$ cat src/rtl/lcd_timing_driver.sv
// rtl/lcd_timing_driver.sv - RGB LCD raster timing generator with power-up sequencing
// Pixel coordinates lead DE by one pclk so the generator's registered data lands on DE.
module lcd_timing_driver #(
  parameter int H_SYNC  = 128,
  parameter int H_BACK  = 88,
  parameter int H_DISP  = 800,
  parameter int H_FRONT = 40,
  parameter int V_SYNC  = 2,
  parameter int V_BACK  = 33,
  parameter int V_DISP  = 480,
  parameter int V_FRONT = 10,
  parameter int PWR_DLY = 1000
) (
  input  logic        lcd_pclk,
  input  logic        rst_n,
  input  logic [23:0] pixel_data,
  output logic [10:0] pixel_xpos,
  output logic [10:0] pixel_ypos,
  output logic [10:0] h_disp,
  output logic [10:0] v_disp,
  output logic        lcd_hs,
  output logic        lcd_vs,
  output logic        lcd_de,
  output logic [23:0] lcd_rgb,
  output logic        lcd_bl,
  output logic        frame_done
);

  localparam logic [10:0] H_MAX  = 11'(H_SYNC + H_BACK + H_DISP + H_FRONT - 1);
  localparam logic [10:0] V_MAX  = 11'(V_SYNC + V_BACK + V_DISP + V_FRONT - 1);
  localparam logic [10:0] HS_END = 11'(H_SYNC);
  localparam logic [10:0] VS_END = 11'(V_SYNC);
  localparam logic [10:0] HA     = 11'(H_SYNC + H_BACK);
  localparam logic [10:0] HA_END = 11'(H_SYNC + H_BACK + H_DISP);
  localparam logic [10:0] REQ_LO = 11'(H_SYNC + H_BACK - 1);
  localparam logic [10:0] REQ_HI = 11'(H_SYNC + H_BACK + H_DISP - 1);
  localparam logic [10:0] X_OFS  = 11'(H_SYNC + H_BACK - 2);
  localparam logic [10:0] VA     = 11'(V_SYNC + V_BACK);
  localparam logic [10:0] VA_END = 11'(V_SYNC + V_BACK + V_DISP);
  localparam logic [10:0] Y_OFS  = 11'(V_SYNC + V_BACK - 1);

  localparam int              DW       = (PWR_DLY > 1) ? $clog2(PWR_DLY) : 1;
  localparam logic [DW-1:0]   DLY_LAST = DW'(PWR_DLY - 1);

  typedef enum logic [1:0] {
    IDLE  = 2'd0,
    BLANK = 2'd1,
    RUN   = 2'd2
  } state_t;

  state_t        state, state_nx;
  logic [10:0]   h_cnt, h_nx;
  logic [10:0]   v_cnt, v_nx;
  logic [DW-1:0] dly_cnt, dly_nx;

  logic timing;
  logic run;
  logic v_act;
  logic req_win;

  always_ff @(posedge lcd_pclk) begin
    if (!rst_n) begin
      state   <= IDLE;
      h_cnt   <= '0;
      v_cnt   <= '0;
      dly_cnt <= '0;
    end else begin
      state   <= state_nx;
      h_cnt   <= h_nx;
      v_cnt   <= v_nx;
      dly_cnt <= dly_nx;
    end
  end

  always_comb begin
    state_nx = state;
    h_nx     = h_cnt;
    v_nx     = v_cnt;
    dly_nx   = dly_cnt;
    case (state)
      IDLE: begin
        h_nx = '0;
        v_nx = '0;
        if (dly_cnt == DLY_LAST) begin
          state_nx = BLANK;
          dly_nx   = '0;
        end else begin
          dly_nx = dly_cnt + DW'(1);
        end
      end
      BLANK, RUN: begin
        if (h_cnt == H_MAX) begin
          h_nx = '0;
          v_nx = (v_cnt == V_MAX) ? 11'd0 : v_cnt + 11'd1;
        end else begin
          h_nx = h_cnt + 11'd1;
        end
        // The single blank frame ends on its own frame_done cycle.
        if (state == BLANK && frame_done) state_nx = RUN;
      end
      default: state_nx = IDLE;
    endcase
  end

  assign timing  = (state == BLANK) || (state == RUN);
  assign run     = (state == RUN);
  assign v_act   = run && (v_cnt >= VA) && (v_cnt < VA_END);
  assign req_win = v_act && (h_cnt >= REQ_LO) && (h_cnt < REQ_HI);

  assign lcd_hs     = !(timing && (h_cnt < HS_END));
  assign lcd_vs     = !(timing && (v_cnt < VS_END));
  assign lcd_de     = v_act && (h_cnt >= HA) && (h_cnt < HA_END);
  assign lcd_bl     = run;
  assign frame_done = timing && (h_cnt == H_MAX) && (v_cnt == V_MAX);

  assign pixel_xpos = req_win ? (h_cnt - X_OFS) : 11'd0;
  assign pixel_ypos = v_act ? (v_cnt - Y_OFS) : 11'd0;
  assign lcd_rgb    = lcd_de ? pixel_data : 24'd0;

  assign h_disp = 11'(H_DISP);
  assign v_disp = 11'(V_DISP);

endmodule

$ cat config.mk
export PLATFORM = ihp-sg13g2
export DESIGN_NAME = lcd_timing_driver
export DESIGN_NICKNAME = d
export VERILOG_FILES = /design/src/rtl/lcd_timing_driver.sv
export SDC_FILE = /design/constraint.sdc
export NUM_CORES = 1
export LEC_CHECK = 0
export BUFFER_PORTS_ARGS = -buffer_cell sg13g2_buf_2
export CAP_MARGIN = 20
export CORE_MARGIN = 20
export CORE_UTILIZATION = 25
export CTS_BUF_LIST = sg13g2_buf_2 sg13g2_buf_4 sg13g2_buf_8
export DETAILED_ROUTE_END_ITERATION = 7
export GPL_ROUTABILITY_DRIVEN = 0
export PLACE_DENSITY_LB_ADDON = 0.2
export SLEW_MARGIN = 20
export SYNTH_ARGS = -nofsm -noshare
export SYNTH_HDL_FRONTEND = slang
export SYNTH_SLANG_ARGS = --single-unit
export TNS_END_PERCENT = 1
$ cat constraint.sdc
create_clock -name lcd_pclk -period 1.88 [get_ports lcd_pclk]
set_input_delay 0.376 -clock lcd_pclk [delete_from_list [all_inputs] [get_ports lcd_pclk]]
set_output_delay 0.376 -clock lcd_pclk [all_outputs]
set_load 0.05 [all_outputs]
Word level (Yosys, flattened, before mapping)
Cells that the tools add are included.
{ "totals": {"ff_bits": 34, "inputBits": 26, "elab_cells": 56} }
{ "op_classes": {"add_sub_neg": 5, "order_cmp": 8, "eq_ne": 8, "n_mux": 12, "reduce_logical": 19} }
{ "op_table": {"columns": ["operator", "count"], "rows": [
  ["2-to-1 mux 11 bit", 5],
  ["case mux 11 bit (2 select lines)", 2],
  ["less-than comparator 11 x 10 -> 1 bit (second input constant)", 3],
  ["2-to-1 mux 24 bit", 1],
  ["adder 11 x 1 -> 11 bit (second input constant)", 2],
  ["greater-or-equal comparator 11 x 8 -> 1 bit (second input constant)", 2],
  ["equality test 11 x 10 -> 1 bit (second input constant)", 1],
  ["equality test 11 bit (second input constant)", 1],
  ["greater-or-equal comparator 11 x 6 -> 1 bit (second input constant)", 1],
  ["logical AND 1 bit", 11],
  ["less-than comparator 11 x 2 -> 1 bit (second input constant)", 1],
  ["less-than comparator 11 x 8 -> 1 bit (second input constant)", 1],
  ["subtractor 11 x 6 -> 11 bit (second input constant)", 1],
  ["subtractor 11 x 8 -> 11 bit (second input constant)", 1],
  ["adder 10 x 1 -> 10 bit (second input constant)", 1],
  ["equality test 10 bit (second input constant)", 1],
  ["2-to-1 mux 10 bit", 1],
  ["inequality test 2 bit (second input constant)", 3],
  ["2-to-1 mux 2 bit", 2],
  ["case mux 2 bit (2 select lines)", 1],
  ["AND reduction 2 bit", 2],
  ["equality test 2 x 1 -> 1 bit (second input constant)", 1],
  ["equality test 2 bit (second input constant)", 1],
  ["logical NOT 1 bit", 2],
  ["4 further kinds", 4]
]} }

Depth between registers and ports, before layout
{ "depth": {"depth_word": 7, "mapped_depth": 7} }

Worst setup path before layout
OpenSTA, ideal clock, no wires.
{ "synth_path": {"kind": "register to output", "from": "register v_cnt[2]", "to": "output pixel_xpos[6]", "t_arrival_ns": 1.623, "required_ns": 1.504, "setup_slack_ns": -0.119, "stages_incl_launch_ff": 8, "path_buffers": 2, "cell_sequence": "dfrbpq_1 > buf_16 > nor3_2 > and4_1 > nor3_2 > or3_2 > buf_1 > nor4_1"} }
{ "synth_via": {"elab_chain_cells": 6} }
{ "synth_rtl": {"columns": ["element", "line", "text"], "rows": [
  ["from (decl)", "53", "logic [10:0] v_cnt, v_nx;"],
  ["from (signal assigned)", "70", "v_cnt <= v_nx;"],
  ["greater-or-equal comparator 11 x 6 -> 1 bit", "107", "assign v_act = run && (v_cnt >= VA) && (v_cnt < VA_END);"],
  ["logical AND 1 bit", "107", null],
  ["logical AND 1 bit (*)", "107", null],
  ["logical AND 1 bit (*) (2 in series)", "108", "assign req_win = v_act && (h_cnt >= REQ_LO) && (h_cnt < REQ_HI);"],
  ["2-to-1 mux 11 bit (*)", "116", "assign pixel_xpos = req_win ? (h_cnt - X_OFS) : 11'd0;"],
  ["to (decl)", "17", "output logic [10:0] pixel_xpos,"]
]} }
Every way passes the cells marked *; elsewhere a longest branch is shown, timed or not.

Worst setup path in the final report
{ "layout_path": {"from": "register v_cnt[6]", "to": "output pixel_xpos[0]"} }
The elaborated chain is that of the path after synthesis.

==> Flow_metrics.wiki <==
{| class="wikitable"
! Metric !! Value
|-
| Count of input and output buffers || between 70 and 80
|-
| Part of the cycle the worst path needs || between 90% and 100%
|-
| Hold wc startpoint || dly_cnt[8]
|-
| Final Max Slew Viols || 0
|-
| Most used routing layer || Metal2
|-
| Critical path class || flop to output pin
|-
| Fraction of the yosys area taken by sequential cells || 33.3%
|-
| First drt pass iteration count || 4
|-
| CTS tree || built
|-
| Half-perimeter wire length after placement || approximately 10000 um
|-
| Category of the worst setup path capture point || output pin
|-
| Critical path launch point || v_cnt[6]
|-
| Fraction of final layout cells with drive strength greater than 1 || between 20% and 30%
|-
| Final WL || about 12000 um
|-
| Post-layout net count || ~530
|-
| Transition time at the pin with the least slew margin || 0.434 ns
|-
| Total of flip-flops plus latches after synthesis || 34
|-
| Die Wd || between 150 and 200 um
|-
| Gr ovfl total || 0
|-
| Clock insertion delay at the later pin of the skew report || about 0.17 ns
|-
| Max rail drop VDD || between 2 and 2.5 mV
|-
| Total number of H-tree levels || 3
|-
| Number of antenna violations at the first check in global routing || 0
|-
| Worst-case clock skew || around 0.0027 ns
|-
| Total count of hold-check failures in the final report || 0
|-
| Fraction of the core area covered by cells at the end of the flow || between 30% and 40%
|-
| Vias in the first global route || between 2000 and 3000
|-
| Worst hold path class || flop to flop
|-
| Initial DRC Count || approximately 110
|-
| Die area || 32900 um^2
|-
| Internal power || about 1.4 mW
|-
| Final setup violation count || 0
|-
| DR vias/cell || 5.31
|-
| Layout area overhead || 23.8%
|-
| Synthesized area per cell || 13.4 um^2
|-
| CTS Buffer Depth || 2
|-
| Summed negative setup slack over all endpoints || 0 ns
|-
| Total power draw || around 1.7 mW
|-
| Startpoint kind of the worst setup timing path || flop
|-
| Metal4 track demand over resource in global routing || 0%
|-
| Result of the run || finished, final reports clean
|-
| Number of tap cells inserted || 0
|-
| Worst relative slew slack || between 80% and 90%
|-
| Sequential group share of total power || between 50% and 60%
|-
| Synthesis warning total || 1
|-
| I/O pins || 99
|-
| Metal2 Usage GRT || 10.7%
|-
| Data required time of the worst path || roughly 1.5 ns
|-
| Clock buffer count from CTS || 9
|-
| Die extent in y || 181 um
|-
| Portion of total power attributed to combinational logic || between 5 and 6%
|-
| Wire length of the first global-routing pass || ~18000 um
|-
| Ant diodes || 0
|-
| Starting utilization of the core area || 26.0%
|-
| Mapped cell area || 5000 um^2
|-
| Count of antenna-violating nets left after detailed routing || 0
|-
| Global-route usage over all layers || 4.77%
|-
| Number of clock sinks seen by CTS || 34
|-
| Hold Buf Count CTS || 0
|-
| Switching share of total power || 17.8%
|-
| Power share of the clock group || 35.1%
|-
| Power Density || between 200 and 300 nW/um^2
|-
| Setup Slack @ Placement || around 0.16 ns
|-
| Count of vias placed by the detailed router || between 2000 and 3000
|-
| Wire per inst || between 20 and 25 um
|-
| Leakage power of the design || approximately 830 nW
|-
| Number of instances in the synthesized netlist || between 300 and 400
|-
| Pins over their fanout limit || 0
|-
| Fin worst setup slack || 0.105 ns
|-
| CP max FO || 7
|-
| RSZ-0062 raised after global routing || false
|-
| # fillers || about 1300
|-
| Count of maximum capacitance violations || 0
|-
| Worst slack on hold paths || 0.321 ns
|-
| GR Metal3 Demand/Resource || 8.58%
|-
| Net load switching power || between 0.2 and 0.3 mW
|-
| Clock slew at the register clock pins of the worst setup and hold paths || about 0.03 ns
|-
| Row count || 36
|-
| Largest net degree at the start of global routing || 9
|-
| Register-to-Register Setup Slack || about 0.38 ns
|-
| Data arrival at the endpoint of the critical path || 1.40 ns
|-
| Final worst path period need || ~1.8 ns
|-
| Unique cell type count in the Yosys netlist || 38
|-
| DRC Markers || 0
|-
| Clk root buf || sg13g2_buf_8
|-
| Crit Reg-Reg Startpoint || state[1]
|-
| Core ar. || 19200 um^2
|-
| FMAX || 563 MHz
|}
==> repair_timing <==
action	in CTS	in global routing
endpoints found under the setup margin	15	23
gates cloned	0	0
setup buffers	2	1
resized for setup	0	11
pin swaps	1	1
==> kinds of logic (layout without fill, tap and decap cells) <==
| group | count (synthesis) | count (layout) | synth area share [%] |
|---|---|---|---|
| multiplexers | 5 | 5 | 1.82 |
| AO/OA/AOI/OAI | 42 | 42 | 8.28 |
| other | 2 | 59 | 0.290 |
| AND/OR/NAND/NOR | 202 | 202 | 37.8 |
| flip-flops | 34 | 34 | 33.3 |
| buffers and inverters | 61 | 141 | 10.6 |
| XOR/XNOR | 27 | 27 | 7.84 |
==> power groups by stage <==
| stage | Combinational, mW | Clock, mW | Sequential [mW] |
|---|---|---|---|
| detailed placement | 0.0849 | 0 | 0.998 |
| finish | 0.0885 | 0.583 | 0.990 |
| global placement | 0.0847 | 0 | 0.998 |
| CTS | 0.0851 | 0.600 | 0.989 |
| global route | 0.0966 | 0.627 | 0.989 |
| floorplan | 0.0751 | 0 | 0.997 |
==> metal layers <==
metal   up-vias  wire (um)
Metal3       24       5890
Metal1     1484          -
Metal2     1198       5850
Metal5        -          0
Metal4        0         96
==> sequential cells by signal (all words and copies together), names as in the netlist <==
name,count
h_cnt,11
v_cnt,11
dly_cnt,10
state,2
==> per-stage QoR <==
step,std cells,cell area [um^2]
2_1_floorplan,430,5420
4_1_cts,509,6150
3_3_place_gp,492,5890
6_report,510,6190
5_1_grt,510,6190
3_5_place_dp,492,5890
==> synth_stat cells, drive strengths merged <==
cell	n	area, um^2
mux2	5	90.7
dfrbpq	34	1670
and4	5	74.4
tiehi	1	7.26
inv	14	76.2
nand2	17	127
or3	3	39.9
nand3b	2	25.4
and2	35	318
nor3	29	285
nor2b	9	81.6
or4	2	29.0
nand2b	6	54.4
or2	5	49.0
nor4	9	120
and3	2	25.4
xnor2	20	290
a221oi	4	58.1
a21oi	18	163
a21o	3	38.1
nand3	8	72.6
xor2	7	102
o21ai	17	154
tielo	1	7.26
nor2	49	359
buf	47	455
nand4	21	229
==> worst max-delay path: stages (launching register included) <==
cell and delay (ns):
sg13g2_dfrbpq_1 0.23, sg13g2_nor3_2 0.14, sg13g2_and4_1 0.17, sg13g2_nor3_2 0.06, sg13g2_or3_2 0.22, sg13g2_buf_2 0.12
sg13g2_nor3_1 0.11, sg13g2_buf_2 0.17
==> cell type report <==
| cell class | instances | area [um^2] | share of cell area [%] |
|---|---|---|---|
| Sequential cell | 34 | 1670 | 27.0 |
| Tie cell | 59 | 428 | 6.92 |
| Timing Repair Buffer | 112 | 963 | 15.6 |
| Inverter | 14 | 78.0 | 1.26 |
| Multi-Input combinational cell | 276 | 2800 | 45.3 |
| Clock inverter | 6 | 32.7 | 0.528 |
| Clock buffer | 9 | 212 | 3.43 |
==> worst paths after layout <==
path | endpoint | cells past startpoint
min | dly_cnt[8] | 2
min reg2reg | dly_cnt[8] | 2
max reg2reg | h_cnt[10] | 8
max | pixel_xpos[0] | 7
==> placed cells by master (no fill, tap or decap), types with 3 or more instances in the layout <==
master and count:
sg13g2_xor2_1 7, sg13g2_xnor2_1 20, sg13g2_nor4_1 6, sg13g2_inv_1 19, sg13g2_tiehi 41, sg13g2_o21ai_1 17, sg13g2_or2_1 3, sg13g2_a21o_1 3
sg13g2_nand2b_1 6, sg13g2_nand3_1 8, sg13g2_dfrbpq_1 32, sg13g2_and2_1 35, sg13g2_nor3_2 3, sg13g2_nand4_1 21, sg13g2_nor3_1 26, sg13g2_nand2_2 3
sg13g2_tielo 18, sg13g2_a21oi_1 18, sg13g2_buf_2 75, sg13g2_nand2_1 14, sg13g2_nor2_1 48, sg13g2_buf_1 35, sg13g2_nor4_2 3, sg13g2_a221oi_1 4
sg13g2_and4_1 4, sg13g2_mux2_1 5, sg13g2_buf_8 9, sg13g2_nor2b_1 9
Power figures use the tool's default switching activity.
